### src/rtl/rgbstr_pkg.sv
// rgbstr_pkg: the RGB stream word shared by every pixel-pipeline stage.
// It holds the word width, field bit positions, default 640x480@60 timing
// and a packing helper.
// Optional build macro used by the stream source: RGBSTR_TESTPAT_EN.
package rgbstr_pkg;

    // Stream word layout: [25] HS, [24] VS, [23] Active, [22:13] XC, [12:3] YC, [2:0] RGB
    localparam int STR_W      = 26;
    localparam int STR_HS     = 25;
    localparam int STR_VS     = 24;
    localparam int STR_ACTIVE = 23;
    localparam int STR_XC_HI  = 22;
    localparam int STR_XC_LO  = 13;
    localparam int STR_YC_HI  = 12;
    localparam int STR_YC_LO  = 3;
    localparam int STR_RGB_HI = 2;
    localparam int STR_RGB_LO = 0;
    localparam int STR_VGA_HI = 25;
    localparam int STR_VGA_LO = 3;

    // Coordinate counters are 10 bits, so neither total may exceed 1024
    localparam int CNT_W         = 10;
    localparam int CNT_MAX_TOTAL = 1024;

    // Default VGA 640x480@60 timing
    localparam int DEF_H_ACTIVE = 640;
    localparam int DEF_H_FP     = 16;
    localparam int DEF_H_SYNC   = 96;
    localparam int DEF_H_BP     = 48;
    localparam int DEF_V_ACTIVE = 480;
    localparam int DEF_V_FP     = 10;
    localparam int DEF_V_SYNC   = 2;
    localparam int DEF_V_BP     = 33;

    // Field order matches the bit layout above (MSB first)
    typedef struct packed {
        logic             hs;
        logic             vs;
        logic             active;
        logic [CNT_W-1:0] xc;
        logic [CNT_W-1:0] yc;
        logic [2:0]       rgb;
    } rgbstr_t;

    // Assemble a flat stream word from its fields
    function automatic logic [STR_W-1:0] rgbstr_pack(
        input logic             hs,
        input logic             vs,
        input logic             active,
        input logic [CNT_W-1:0] xc,
        input logic [CNT_W-1:0] yc,
        input logic [2:0]       rgb
    );
        rgbstr_t w;
        w.hs     = hs;
        w.vs     = vs;
        w.active = active;
        w.xc     = xc;
        w.yc     = yc;
        w.rgb    = rgb;
        return w;
    endfunction

endpackage

### src/rtl/rgbstr_timing.sv
// rgbstr_timing: horizontal/vertical pixel counters for the stream source.
// hc runs 0..H_TOTAL-1, and vc advances each time hc wraps.
// Both counters hold while i_en is low.
module rgbstr_timing
    import rgbstr_pkg::*;
#(
    parameter int H_TOTAL = 800,
    parameter int V_TOTAL = 525
) (
    input  logic             i_clk,
    input  logic             i_srst,
    input  logic             i_en,
    output logic [CNT_W-1:0] o_hc,
    output logic [CNT_W-1:0] o_vc
);

    // A total that does not fit the 10-bit counters is a configuration error
    generate
        if (H_TOTAL > CNT_MAX_TOTAL || V_TOTAL > CNT_MAX_TOTAL || H_TOTAL < 1 || V_TOTAL < 1) begin : g_total_check
            $error("rgbstr_timing: H_TOTAL/V_TOTAL must be within 1..1024");
        end
    endgenerate

    localparam logic [CNT_W-1:0] H_LAST = CNT_W'(H_TOTAL - 1);
    localparam logic [CNT_W-1:0] V_LAST = CNT_W'(V_TOTAL - 1);

    logic [CNT_W-1:0] r_hc;
    logic [CNT_W-1:0] r_vc;

    // Advance raster position; a frame end wraps both counters in the same cycle
    always_ff @(posedge i_clk) begin
        if (i_srst) begin
            r_hc <= '0;
            r_vc <= '0;
        end else if (i_en) begin
            if (r_hc == H_LAST) begin
                r_hc <= '0;
                r_vc <= (r_vc == V_LAST) ? '0 : r_vc + 1'b1;
            end else begin
                r_hc <= r_hc + 1'b1;
            end
        end
    end

    assign o_hc = r_hc;
    assign o_vc = r_vc;

endmodule

### src/rtl/rgbstr_source.sv
// rgbstr_source: head of the pixel pipeline. It generates VGA timing and
// emits one registered 26-bit stream word per enabled pixel clock.
// It also drives frame and line strobes that are aligned with the word.
// Build macro RGBSTR_TESTPAT_EN: active RGB becomes eight 64-pixel colour
// bars taken from XC[8:6] instead of color_bg.
module rgbstr_source
    import rgbstr_pkg::*;
#(
    parameter int         H_ACTIVE = DEF_H_ACTIVE,
    parameter int         H_FP     = DEF_H_FP,
    parameter int         H_SYNC   = DEF_H_SYNC,
    parameter int         H_BP     = DEF_H_BP,
    parameter int         V_ACTIVE = DEF_V_ACTIVE,
    parameter int         V_FP     = DEF_V_FP,
    parameter int         V_SYNC   = DEF_V_SYNC,
    parameter int         V_BP     = DEF_V_BP,
    parameter int         SYNC_POL = 0,
    parameter logic [2:0] color_bg = 3'b000
) (
    input  logic             px_clk,
    input  logic             reset,
    input  logic             en,
    output logic [STR_W-1:0] RGBStr_o,
    output logic             frame_o,
    output logic             line_o
);

    localparam int H_TOTAL = H_ACTIVE + H_FP + H_SYNC + H_BP;
    localparam int V_TOTAL = V_ACTIVE + V_FP + V_SYNC + V_BP;

    // Decode bounds use one extra bit so an end value of 1024 cannot alias to 0
    localparam logic [CNT_W:0] H_ACT_END = (CNT_W+1)'(H_ACTIVE);
    localparam logic [CNT_W:0] HS_START  = (CNT_W+1)'(H_ACTIVE + H_FP);
    localparam logic [CNT_W:0] HS_END    = (CNT_W+1)'(H_ACTIVE + H_FP + H_SYNC);
    localparam logic [CNT_W:0] V_ACT_END = (CNT_W+1)'(V_ACTIVE);
    localparam logic [CNT_W:0] VS_START  = (CNT_W+1)'(V_ACTIVE + V_FP);
    localparam logic [CNT_W:0] VS_END    = (CNT_W+1)'(V_ACTIVE + V_FP + V_SYNC);
    localparam logic           SYNC_LVL  = 1'(SYNC_POL);

    logic [CNT_W-1:0] w_hc;
    logic [CNT_W-1:0] w_vc;
    logic [CNT_W:0]   w_hc_x;
    logic [CNT_W:0]   w_vc_x;
    logic             w_active;
    logic             w_hs;
    logic             w_vs;
    logic [2:0]       w_rgb;
    logic [STR_W-1:0] w_word;
    logic [STR_W-1:0] w_idle_word;

    logic [STR_W-1:0] r_str;
    logic             r_frame;
    logic             r_line;

    rgbstr_timing #(
        .H_TOTAL (H_TOTAL),
        .V_TOTAL (V_TOTAL)
    ) u_timing (
        .i_clk  (px_clk),
        .i_srst (reset),
        .i_en   (en),
        .o_hc   (w_hc),
        .o_vc   (w_vc)
    );

    assign w_hc_x = {1'b0, w_hc};
    assign w_vc_x = {1'b0, w_vc};

    assign w_active = (w_hc_x < H_ACT_END) && (w_vc_x < V_ACT_END);
    assign w_hs     = (w_hc_x >= HS_START && w_hc_x < HS_END) ? SYNC_LVL : ~SYNC_LVL;
    assign w_vs     = (w_vc_x >= VS_START && w_vc_x < VS_END) ? SYNC_LVL : ~SYNC_LVL;

    // Per-bit colour select; blanking always carries RGB 0 so downstream stages can pass it through
    generate
        for (genvar gi = 0; gi < 3; gi++) begin : g_rgb
`ifdef RGBSTR_TESTPAT_EN
            assign w_rgb[gi] = w_active & w_hc[6+gi];
`else
            assign w_rgb[gi] = w_active & color_bg[gi];
`endif
        end
    endgenerate

    assign w_word      = rgbstr_pack(w_hs, w_vs, w_active, w_hc, w_vc, w_rgb);
    assign w_idle_word = rgbstr_pack(~SYNC_LVL, ~SYNC_LVL, 1'b0, '0, '0, 3'b000);

    // Register the decoded word; with en low the word holds and strobes drop
    always_ff @(posedge px_clk) begin
        if (reset) begin
            r_str   <= w_idle_word;
            r_frame <= 1'b0;
            r_line  <= 1'b0;
        end else if (en) begin
            r_str   <= w_word;
            r_frame <= (w_hc == '0) && (w_vc == '0);
            r_line  <= (w_hc == '0);
        end else begin
            r_frame <= 1'b0;
            r_line  <= 1'b0;
        end
    end

    assign RGBStr_o = r_str;
    assign frame_o  = r_frame;
    assign line_o   = r_line;

endmodule
### config.mk
export PLATFORM = asap7
export DESIGN_NAME = rgbstr_source
export DESIGN_NICKNAME = d
export VERILOG_FILES = /design/src/rtl/rgbstr_pkg.sv /design/src/rtl/rgbstr_timing.sv /design/src/rtl/rgbstr_source.sv
export SDC_FILE = /design/constraint.sdc
export NUM_CORES = 1
export LEC_CHECK = 0
export BUFFER_PORTS_ARGS = -buffer_cell BUFx4_ASAP7_75t_R
export CAP_MARGIN = 20
export CORE_MARGIN = 1
export CORE_UTILIZATION = 50
export CORNER = BC
export CTS_CLUSTER_SIZE = 20
export DETAILED_ROUTE_END_ITERATION = 10
export PLACE_DENSITY = 0.73
export SLEW_MARGIN = 20
export SYNTH_ARGS = -nofsm -noshare
export SYNTH_HDL_FRONTEND = slang
export SYNTH_SLANG_ARGS = --single-unit
### constraint.sdc
# times in ps, capacitances in fF
create_clock -name px_clk -period 205 [get_ports px_clk]
set_input_delay 20.5 -clock px_clk [delete_from_list [all_inputs] [get_ports px_clk]]
set_output_delay 20.5 -clock px_clk [all_outputs]
set_load 0.5 [all_outputs]
# ---- After elaboration in Yosys (flattened, before gate mapping)
# Index checks and enable logic that the tools add are counted.
dict set report op_classes {
  add_sub_neg 2
  order_cmp 6
  eq_ne 2
  muxes 4
  bitwise 1
  reduce_logical 8
}
# op n
set op_table {}
lappend op_table {{10-bit by 1-bit adder with 10-bit output, second input constant} 2}
lappend op_table {{10-bit == test, second input constant} 2}
lappend op_table {{10-bit logical NOT} 2}
lappend op_table {{10-bit less-than comparator, second input constant} 2}
lappend op_table {{10-bit by 9-bit less-than comparator with 1-bit output, second input constant} 2}
lappend op_table {{10-bit two-way mux} 2}
lappend op_table {{10-bit >= comparator, second input constant} 1}
lappend op_table {{10-bit by 9-bit >= comparator with 1-bit output, second input constant} 1}
lappend op_table {{1-bit logical AND} 4}
lappend op_table {{1-bit two-way mux} 2}
lappend op_table {{2-bit AND reduction} 1}
lappend op_table {{2-bit OR reduction} 1}
lappend op_table {{1-bit inverter} 1}
dict set report word_totals {
  regBits 45
  in_bits 3
  out_inout_bits 28
  elab_cells 28
}

# ---- Depth between registers and ports, before layout
# Gate-level depths: netlist (run 1).
dict set report depth {
  ltp_word 3
  ltp_mapped 6
  mapped_depth_nobuf 4
}

# ---- Cells and area by module
# From an unflattened synthesis (run 1), not the netlist that was laid out.
dict set report unflattened {
  cells_unflattened 241
  hier_area_um2 30.574
}
# mod instances cells_per_inst area_per_inst_um2 seq_area_each_um2
set by_module_without_submodules {}
lappend by_module_without_submodules {rgbstr_source 1 125 15.951 7.290}
lappend by_module_without_submodules {rgbstr_timing 1 116 14.624 5.832}

# ---- Least setup slack after synthesis (run 1)
# No wires, ideal clock.
dict set report synth_path {
  path_type {register -> register}
  from {register u_timing.r_hc[1], in the netlist u_timing.o_hc[1]}
  to {register u_timing.r_vc[1], in the netlist u_timing.o_vc[1]}
  setup_ps 5.7
  arrival_ps 161.6
  slack_ps 37.7
  path_stages_with_launch 6
  n_path_buf 1
  path_cell_list {DFFHQNx1 > OR2x2 > OR4x2 > BUFx6f > OR4x1 > AND3x2}
}
dict set report synth_between {
  elab_chain_len 2
}
# item line
set synth_lines {}
lappend synth_lines {{start, declared} rgbstr_timing.sv:27} ;# logic [CNT_W-1:0] r_hc;
lappend synth_lines {{start signal, assigned} rgbstr_timing.sv:40} ;# r_hc <= r_hc + 1'b1;
lappend synth_lines {{10-bit == test} rgbstr_timing.sv:36} ;# if (r_hc == H_LAST) begin
lappend synth_lines {{2-bit AND reduction (no line)} n/a}
lappend synth_lines {{end signal, assigned} rgbstr_timing.sv:38} ;# r_vc <= (r_vc == V_LAST) ? '0 : r_vc + 1'b1;
lappend synth_lines {{end, declared} rgbstr_timing.sv:28} ;# logic [CNT_W-1:0] r_vc;
# Every way passes these cells.
# A chain may end at the register's enable or synchronous reset.

# ---- Worst setup path in the final report (run 1)
dict set report layout_path {
  from {register u_timing.r_hc[1], in the netlist u_timing.o_hc[1]}
  to {register u_timing.r_hc[5], in the netlist u_timing.o_hc[5]}
}
dict set report layout_between {
  elab_chain_len 2
  elab_cells_between_ends 3
}
# item line
set layout_lines {}
lappend layout_lines {{10-bit by 1-bit adder with 10-bit output or 10-bit == test (tied branches)} {rgbstr_timing.sv:40, rgbstr_timing.sv:36}}
lappend layout_lines {{10-bit two-way mux *} rgbstr_timing.sv:36}
# Mark *: on every way between the ends. The rest lies on a longest branch, timed or not.

==> flow_summary.yaml, run 1 <==
timing:
  relSlewSlack: 0.762
  fin_crit_sh: 0.899
  setup_violations: 0
  finClkSkew_ps: 3.58
  tns_ps: 0
  rsz0062_at_grt: "no"
  finalMaxSlewViolations: 0
  worstMarginPinSlew_ps: 76.1
  max_freq_ghz: 5.42
  setup_slack_ps: 20.6
  fin_crit_ps: 184
  finalHoldViolCount: 0
pwr:
  power_density_nw_per_um2: 16600
  p_int_mw: 0.480
  swShare: 0.240
  combPwrFrac: 0.098
  seqPwrFrac: 0.544
  vdd_drop_max_v: 0.00396
  clockPowerShare: 0.357
  power_leakage_nw: 23.6
  power_switching_mw: 0.152
  report.power.total_mw: 0.632
worst_setup_path:
  cpMaxStageDelayCell: "DFFHQNx1"
  required_ps: 238
  startpoint_type: "flop"
  path_class: "flop to flop"
  worstSetupEndpointType: "flop"
  cp.arrival_ps: 217
  path_max_fanout: 9
  critPathTopFamily: "simple AND/OR/NAND/NOR gates"
  critical_path.cell_chain: "OR2x2, OR4x2, BUFx3, NAND2x1, AND3x1"
  slowest_delay_ps: 57
  critPathBufInv: 1
layout:
  final_cell_area_um2: 38.2
  nets: 291
  area_delta_synth_final_pct: 12.5
  diodes: 0
  drive_above_1_share: 0.377
cts:
  clk_pin_slew_worst_paths_ps: 33
  cts_tree: "done"
  cts-root-buf: "BUFx2"
  cts_max_level: 2
  cts_repair_resize_count: 0
  clockBufferDepth: 2
  clock_sinks: 45
  cts_made_buffers: 5
  postCtsHoldBufs: 1
  post_cts.repair.setup_buffers: 0
  insertion_delay_ps: 42
grt:
  grt_usage: 0.0747
  grt_pass1_wl_um: 982
  grt_max_degree: 30
  grt_pass1_vias: 2112
  grt-ovfl-total: 0
synth:
  ys_top_cells_by_area: "DFFHQNx1 39%, NAND2x1 6.2%, OA211x2 6.2%, INVx1 5.5%, AO31x2 4.1%"
  yosysTopAreaCell: "DFFHQNx1"
  yosys_warnings: 1
  synth_top_cells_by_count: "45 x DFFHQNx1, 43 x INVx1, 24 x NAND2x1"
  synth_top_area_frac: 0.387
  synthesis.area_um2: 33.9
  yosysMostFrequentCell: "DFFHQNx1"
  async_reset_ff_frac: 0
  synth-seq-cells: 45
  yosysSeqAreaShare: 0.387
  syn_inst: 265
  synth.distinct_cells: 31
  synth_ff_type: "DFFHQNx1"
  avgSynthCellArea_um2: 0.128
drt:
  ant_nets: 0
  drtPass1Iterations: 2
  avgRoutedWirePerCell_um: 1.75
  vias: 2271
  vias_per_cell: 6.51
  first_iter_violations: 59
  drc: 0
  finalWirelength_um: 612
placement:
  placed_cell_area_um2: 37.0
  pre_cts_slack_ps: 23.0
  place.gp.congestion: 0.521
  portBuffers: 27
  hpwlAfterDp_um: 446
flow_run:
  drv_cap: 0
floorplan:
  core_um2: 66.5
  design.die.area_um2: 105
  initial_core_util: 0.510
  fp-row-count: 30
  ios: 31
  die_h_um: 10.2
  die_w_um: 10.2
outcome:
  status: "finished, final reports clean"
min_path:
  hold_path_class: "input port to flop"
## logic make-up after synthesis
| group | count (synthesis) | share of synthesized area |
|---|---|---|
| other | 1 | 0.00129 |
| xor gates and xnor gates | 2 | 0.00946 |
| DFF | 45 | 0.387 |
| and+or+nand+nor | 97 | 0.277 |
| buffers and inverters | 71 | 0.132 |
| AOI/OAI and AO/OA | 49 | 0.193 |
## sequential cells by signal (all words and copies together), names as in the netlist
signal and flops:
u_timing.o_hc 10, RGBStr_o 23, line_o 1, frame_o 1
u_timing.o_vc 10
## placed cells by master (no fill, tap or decap), drive strengths merged
master   n
AND2     2
AND3    15
AND4    12
AND5     4
AO21     6
AO31     6
BUF     46
DFFHQN  45
INV     47
NAND2   24
NAND3    1
NOR2     9
NOR3     2
OA21    13
OA211   18
OA31     5
OAI21    1
OR2      6
OR3      7
OR4      9
OR5      6
TIELO    3
XNOR2    1
XOR2     1
## final timing paths
path | start | endpoint | slack (ps) | cells past startpoint
worst max-delay path | u_timing.o_hc[1]$_SDFFE_PP0P_ | u_timing.o_hc[5]$_SDFFE_PP0P_ | 21 | 5
worst min-delay path | en | RGBStr_o[18]$_SDFFE_PP0P_ | 12 | 2
worst max register to register | u_timing.o_hc[1]$_SDFFE_PP0P_ | u_timing.o_hc[5]$_SDFFE_PP0P_ | 21 | 5
worst min register to register | RGBStr_o[24]$_SDFFE_PP1P_ | RGBStr_o[24]$_SDFFE_PP1P_ | 47 | 2
## metrics by stage
stage | util | hold slack [ps] | std cells
floorplan | - | 16.8 | 267
global placement | 0.557 | 36.7 | 339
detailed placement | 0.557 | 36.9 | 339
CTS | 0.573 | 0.582 | 348
global route | 0.574 | 9.85 | 349
finish | 0.574 | 12.1 | 349
## per-layer routing
metal	track usage	wire [µm]	vias up
M1	-	-	940
M2	0.171	254	1207
M3	0.140	288	106
M4	0.0337	54	18
M5	0.0209	15	0
M6	0	0	0
M7	0	0	-
## final cells by class
cell class | instances | area, µm²
Inverter | 45 | 2.03
Sequential cell | 45 | 13.1
Clock buffer | 6 | 0.802
Fill cell | 334 | 28.3
Timing Repair Buffer | 40 | 3.86
Multi-Input combinational cell | 148 | 16.3
Tie cell | 3 | 0.131
Clock inverter | 2 | 0.175
Tap cell | 60 | 1.75
## power by group through the flow
| stage | clock [mW] | combinational (mW) | sequential [mW] |
|---|---|---|---|
| after floorplan | 0 | 0.0409 | 0.357 |
| after global placement | 0 | 0.0616 | 0.356 |
| after detailed placement | 0 | 0.0613 | 0.356 |
| after CTS | 0.227 | 0.0622 | 0.344 |
| after global routing | 0.238 | 0.0655 | 0.345 |
| final | 0.226 | 0.0622 | 0.344 |
No activity file was read; power rests on OpenSTA's default activity.
==> run 2, diff against run 1 <==
- SYNTH_HIERARCHICAL: not set -> 1
- SYNTH_MINIMUM_KEEP_SIZE: not set -> 0
==> run 2 against run 1 <==
Count of clock-buffer cells in the layout increased by 1. Clock power decreased by 28%. Wire length decreased by 17%. Critical endpoint is now u_timing/o_vc[4]$_SDFFE_PP0P_. Fmax decreased by 6.3%. Final cell count decreased by 4.6%. Combinational power decreased by 2%. Hold slack got worse by 1.7 ps.
==> flow_summary.yaml, run 2 <==
synth:
  synth.distinct_cells: 32
  synth_xor_area_frac: 0.0529
  yosysSeqAreaShare: 0.429
  ys_top_cells_by_area: "DFFHQNx1 43%, OA211x2 7.2%, INVx1 7.0%, NAND2x1 6.3%, XNOR2x2 4.7%"
  synth_comb_area_leader: "simple AND/OR/NAND/NOR gates"
  avgSynthCellArea_um2: 0.127
  synth_ff_type: "DFFHQNx1"
  synth_top_area_frac: 0.429
  synth-compound-area-share: 0.129
  synthSimpleGateAreaFrac: 0.274
  yosysMostFrequentCell: "INVx1"
  yosysTopAreaCell: "DFFHQNx1"
  synth-seq-cells: 45
  syn_inst: 241
  yosys_warnings: 33
  synth_top_cells_by_count: "49 x INVx1, 45 x DFFHQNx1, 22 x NAND2x1"
  synth_adder_area_share: 0
  async_reset_ff_frac: 0
  synthesis.area_um2: 30.6
cts:
  cts_max_level: 2
  clockBufferDepth: 2
  clock_sinks: 45
  post_cts.repair.setup_buffers: 0
  insertion_delay_ps: 40
  cts_made_buffers: 5
  clk_pin_slew_worst_paths_ps: 30
  cts_tree: "done"
  cts-root-buf: "BUFx2"
drt:
  avgRoutedWirePerCell_um: 1.53
  first_iter_violations: 40
  drc: 0
  vias: 2088
  drtPass1Iterations: 2
  route.m4.wl_um: 52
  vias_per_cell: 6.27
  finalWirelength_um: 511
  ant_nets: 0
  m3_length_um: 238
  m2Wirelength_um: 203
pwr:
  power_switching_mw: 0.142
  combPwrFrac: 0.107
  power_leakage_nw: 23.5
  clockPowerShare: 0.284
  p_int_mw: 0.429
  seqPwrFrac: 0.609
  swShare: 0.248
  vdd_drop_max_v: 0.00389
  power_density_nw_per_um2: 16100
layout:
  mostFrequentLayoutCell: "INVx1"
  diodes: 0
  post-route-util: 0.604
  largest_reg_flops: 23
  area_delta_synth_final_pct: 16.1
  final_cell_mix: "49 x INVx1, 45 x DFFHQNx1, 27 x BUFx4"
  fillers: 345
  drive_above_1_share: 0.365
  nets: 279
  multiInputGateArea_um2: 13.9
  regArea_um2: 13.1
timing:
  holdWs_ps: 10.4
  fin_crit_sh: 0.960
  setup_violations: 0
  fin_crit_ps: 197
  worstMarginPinSlew_ps: 88.3
  relSlewSlack: 0.724
  max_freq_ghz: 5.08
  finalHoldViolCount: 0
  setup_slack_ps: 8.23
  rsz0062_at_grt: "no"
  finalMaxSlewViolations: 0
  finClkSkew_ps: 3.80
  tns_ps: 0
worst_setup_path:
  reg2reg_depth: 5
  worstSetupEndpointType: "flop"
  path_max_fanout: 7
  r2r_slack_ps: 8
  worstReg2RegEnd: "u_timing/o_vc[4]$_SDFFE_PP0P_"
  rr_startpoint: "u_timing/o_hc[4]$_SDFFE_PP0P_"
  path_class: "flop to flop"
  cp.arrival_ps: 228
  startpoint_type: "flop"
  required_ps: 237
placement:
  portBuffers: 27
  pre_cts_slack_ps: 11.2
  place.gp.congestion: 0.506
  hpwlAfterDp_um: 384
grt:
  grt-ovfl-total: 0
  grt_pass1_vias: 1890
  grt_usage: 0.0673
  grt_max_degree: 42
  grt_pass1_wl_um: 852
min_path:
  hold_end: "u_timing/o_vc[0]$_SDFFE_PP0P_"
  hold-path-cell-count: 3
  hold_path_class: "input port to flop"
  hp-start: "reset"
floorplan:
  fp-row-count: 28
  die_w_um: 9.82
  core_um2: 58.8
  design.die.area_um2: 96.4
  ios: 31
  initial_core_util: 0.520
  die_h_um: 9.82
flow_run:
  drv_cap: 0
outcome:
  status: "finished, final reports clean"
==> run 2: area by class of cell <==
cell class,instances,area share
Sequential cell,45,0.370
Clock inverter,1,0.00205
Clock buffer,7,0.0156
Timing Repair Buffer,39,0.107
Multi-Input combinational cell,132,0.393
Tap cell,56,0.0460
Tie cell,3,0.00370
Inverter,50,0.0633
==> run 2: cells by family (layout without fill, tap and decap cells) <==
| group | after synthesis | count (layout) |
|---|---|---|
| and+or+nand+nor | 87 | 87 |
| DFF | 45 | 45 |
| other | 1 | 3 |
| buffers and inverters | 63 | 97 |
| xor gates and xnor gates | 10 | 10 |
| AOI/OAI and AO/OA | 35 | 35 |
==> run 2: worst max-delay path by stage <==
stage / start / end / slack, ps / depth (start not counted)
finish: u_timing/o_hc[4]$_SDFFE_PP0P_ / u_timing/o_vc[4]$_SDFFE_PP0P_ / 8 / 5
CTS: u_timing/o_hc[4]$_SDFFE_PP0P_ / u_timing/o_vc[4]$_SDFFE_PP0P_ / 9 / 5
detailed placement: u_timing/o_hc[4]$_SDFFE_PP0P_ / u_timing/o_vc[4]$_SDFFE_PP0P_ / 11 / 5
global route: u_timing/o_hc[4]$_SDFFE_PP0P_ / u_timing/o_vc[4]$_SDFFE_PP0P_ / 4 / 5
floorplan: u_timing/o_hc[4]$_SDFFE_PP0P_ / u_timing/o_vc[4]$_SDFFE_PP0P_ / 2 / 6
global placement: u_timing/o_hc[4]$_SDFFE_PP0P_ / u_timing/o_vc[4]$_SDFFE_PP0P_ / 13 / 5
==> run 2: timing repair <==
action                                 in CTS  in global routing
gates resized for setup                     0                  0
hold buffers                                1                  0
endpoints found under the hold margin       2                  0
==> run 2: worst max-delay path, stage by stage (launching register included) <==
cell and delay [ps]:
DFFHQNx1 42, OR2x2 19, OR5x1 46, OR5x1 47, OAI21x1 13, AND3x2 21
==> run 2: metrics by stage <==
step / area [µm²] / std cells / total power [mW]
global route: 35.5 / 333 / 0.584
detailed placement: 34.8 / 324 / 0.422
global placement: 34.8 / 324 / 0.421
floorplan: 30.7 / 243 / 0.403
finish: 35.5 / 333 / 0.571
CTS: 35.5 / 333 / 0.572
==> run 2: power by group through the flow <==
stage	combinational (mW)	clock, mW	sequential, mW
2_1_floorplan	0.0437	0	0.360
3_3_place_gp	0.0610	0	0.360
3_5_place_dp	0.0611	0	0.361
4_1_cts	0.0617	0.163	0.348
5_1_grt	0.0649	0.171	0.348
6_report	0.0612	0.162	0.348
==> run 2: layer usage <==
layer / GRT usage / part of all wire / vias up
M1: - / - / 858
M6: 0 / 0 / 0
M2: 0.154 / 0.40 / 1099
M5: 0.0239 / 0.033 / 0
M3: 0.129 / 0.47 / 113
M7: 0 / 0 / -
M4: 0.0208 / 0.10 / 18
==> run 3, diff against run 2 <==
- CORE_UTILIZATION: 50 -> 57
- PLACE_DENSITY: 0.73 -> 0.81
==> run 3 against run 2 <==
Setup slack got worse by 3.0 ps. Fmax shrank 1.5%. Hold slack got worse by 2.1 ps. Clock power is 40% higher. Sequential share of layout area is 0.17 points lower. Global-route usage grew 1.0 points. Utilization up 9.3 points.
==> flow_summary.yaml, run 3 (synthesized netlist as in run 2, its figures left out) <==
grt:
  grt_pass1_wl_um: 870
  grtUsagem3: 0.145
  use_m4: 0.0183
  grt-ovfl-total: 0
  grt_usage: 0.0775
  grt_pass1_vias: 1963
  use_m2: 0.185
  grt.busiest_layer: "M2"
  grt_max_degree: 42
worst_setup_path:
  worstReg2RegEnd: "u_timing/o_vc[4]$_SDFFE_PP0P_"
  startpoint_type: "flop"
  path_class: "flop to flop"
  reg2reg_depth: 5
  crit_end: "u_timing/o_vc[4]$_SDFFE_PP0P_"
  path_max_fanout: 9
  rr_startpoint: "u_timing/o_hc[3]$_SDFFE_PP0P_"
  cp-startpoint: "u_timing/o_hc[3]$_SDFFE_PP0P_"
  r2r_slack_ps: 5
  worstSetupEndpointType: "flop"
  cp.arrival_ps: 233
  required_ps: 238
cts:
  post_cts.repair.setup_buffers: 0
  clockBufferDepth: 2
  cts_max_level: 2
  clock_sinks: 45
  cts_made_buffers: 5
  insertion_delay_ps: 43
  cts-root-buf: "BUFx2"
  clk_pin_slew_worst_paths_ps: 33
  cts_tree: "done"
timing:
  finalMaxSlewViolations: 0
  worstMarginPinSlew_ps: 90.2
  fin_crit_ps: 200
  rsz0062_at_grt: "no"
  max_freq_ghz: 5.01
  setup_violations: 0
  fin_crit_sh: 0.974
  relSlewSlack: 0.718
  finalHoldViolCount: 0
  tns_ps: 0
  finClkSkew_ps: 4.58
floorplan:
  fp-row-count: 26
  core_um2: 51.2
  ios: 31
  die_h_um: 9.32
  initial_core_util: 0.597
  design.die.area_um2: 86.9
  die_w_um: 9.32
pwr:
  power_leakage_nw: 23.9
  power_density_nw_per_um2: 17800
  vdd_drop_max_v: 0.00602
drt:
  vias_per_cell: 6.50
  vias: 2131
  avgRoutedWirePerCell_um: 1.59
  first_iter_violations: 45
  drtPass1Iterations: 2
  drc: 0
  ant_nets: 0
  finalWirelength_um: 523
layout:
  mostFrequentLayoutCell: "INVx1"
  fillers: 270
  area_delta_synth_final_pct: 16.6
  largest_reg_flops: 23
  multiInputGateArea_um2: 14.0
  final_cell_mix: "49 x INVx1, 45 x DFFHQNx1, 27 x BUFx4"
  post-route-util: 0.697
  regArea_um2: 13.1
  drive_above_1_share: 0.366
  nets: 278
  diodes: 0
  stdcell_count: 328
min_path:
  hold_path_class: "input port to flop"
placement:
  hpwlAfterDp_um: 397
  dp_cells: 319
  place.gp.congestion: 0.498
  portBuffers: 27
outcome:
  status: "finished, final reports clean"
flow_run:
  drv_cap: 0
-- run 3: area by class of cell --
cell class,count,share of cell area
multi-input combinational,132,0.391
sequential,45,0.368
timing repair buffer,38,0.104
inverter,50,0.0630
tap,52,0.0425
clock buffer,6,0.0225
clock inverter,2,0.00491
tie,3,0.00368
-- run 3: how the worst min path moves through the flow --
stage	start	endpoint	slack, ps	cells past startpoint
floorplan	en	RGBStr_o[23]$_SDFFE_PP0P_	25	2
global placement	reset	u_timing/o_vc[0]$_SDFFE_PP0P_	43	2
detailed placement	reset	u_timing/o_vc[0]$_SDFFE_PP0P_	43	2
CTS	reset	u_timing/o_vc[0]$_SDFFE_PP0P_	7	3
global route	reset	u_timing/o_vc[0]$_SDFFE_PP0P_	7	3
finish	reset	u_timing/o_vc[0]$_SDFFE_PP0P_	8	3
-- run 3: repair_timing --
| action | 4_1_cts | 5_1_grt |
|---|---|---|
| hold buffers | 1 | 0 |
| endpoints found under the hold margin | 2 | 0 |
| gates resized for setup | 0 | 1 |
| setup endpoints to repair | 0 | 1 |
-- run 3: metal layers --
layer | wire length [µm] | share of wire | up-vias
M5 | 17 | 0.033 | 0
M3 | 237 | 0.45 | 140
M7 | 0 | 0 | -
M6 | 0 | 0 | 0
M1 | - | - | 855
M2 | 214 | 0.41 | 1116
M4 | 54 | 0.10 | 20
-- run 3: through the flow --
step                      hold slack (ps)  setup slack [ps]  power [mW]  instance area, µm²
after global routing                 6.80              2.70       0.648                35.6
after CTS                            6.63              3.84       0.634                35.6
after detailed placement             42.6              4.92       0.422                34.6
after floorplan                      24.9              1.91       0.403                30.7
after global placement               42.7              8.22       0.421                34.6
final                                8.33              5.28       0.635                35.6
-- run 3: report_power, final --
part | internal (mW) | switching (mW)
clock network | 0.106 | 0.120
registers | 0.341 | 0.00719
logic | 0.0347 | 0.0270
total | 0.481 | 0.154
-- run 3: critical path, stage by stage (launching register included) --
cell and delay [ps]:
DFFHQNx1 43, OR2x2 18, OR5x2 50, OR5x1 46, OAI21x1 12, AND3x2 21
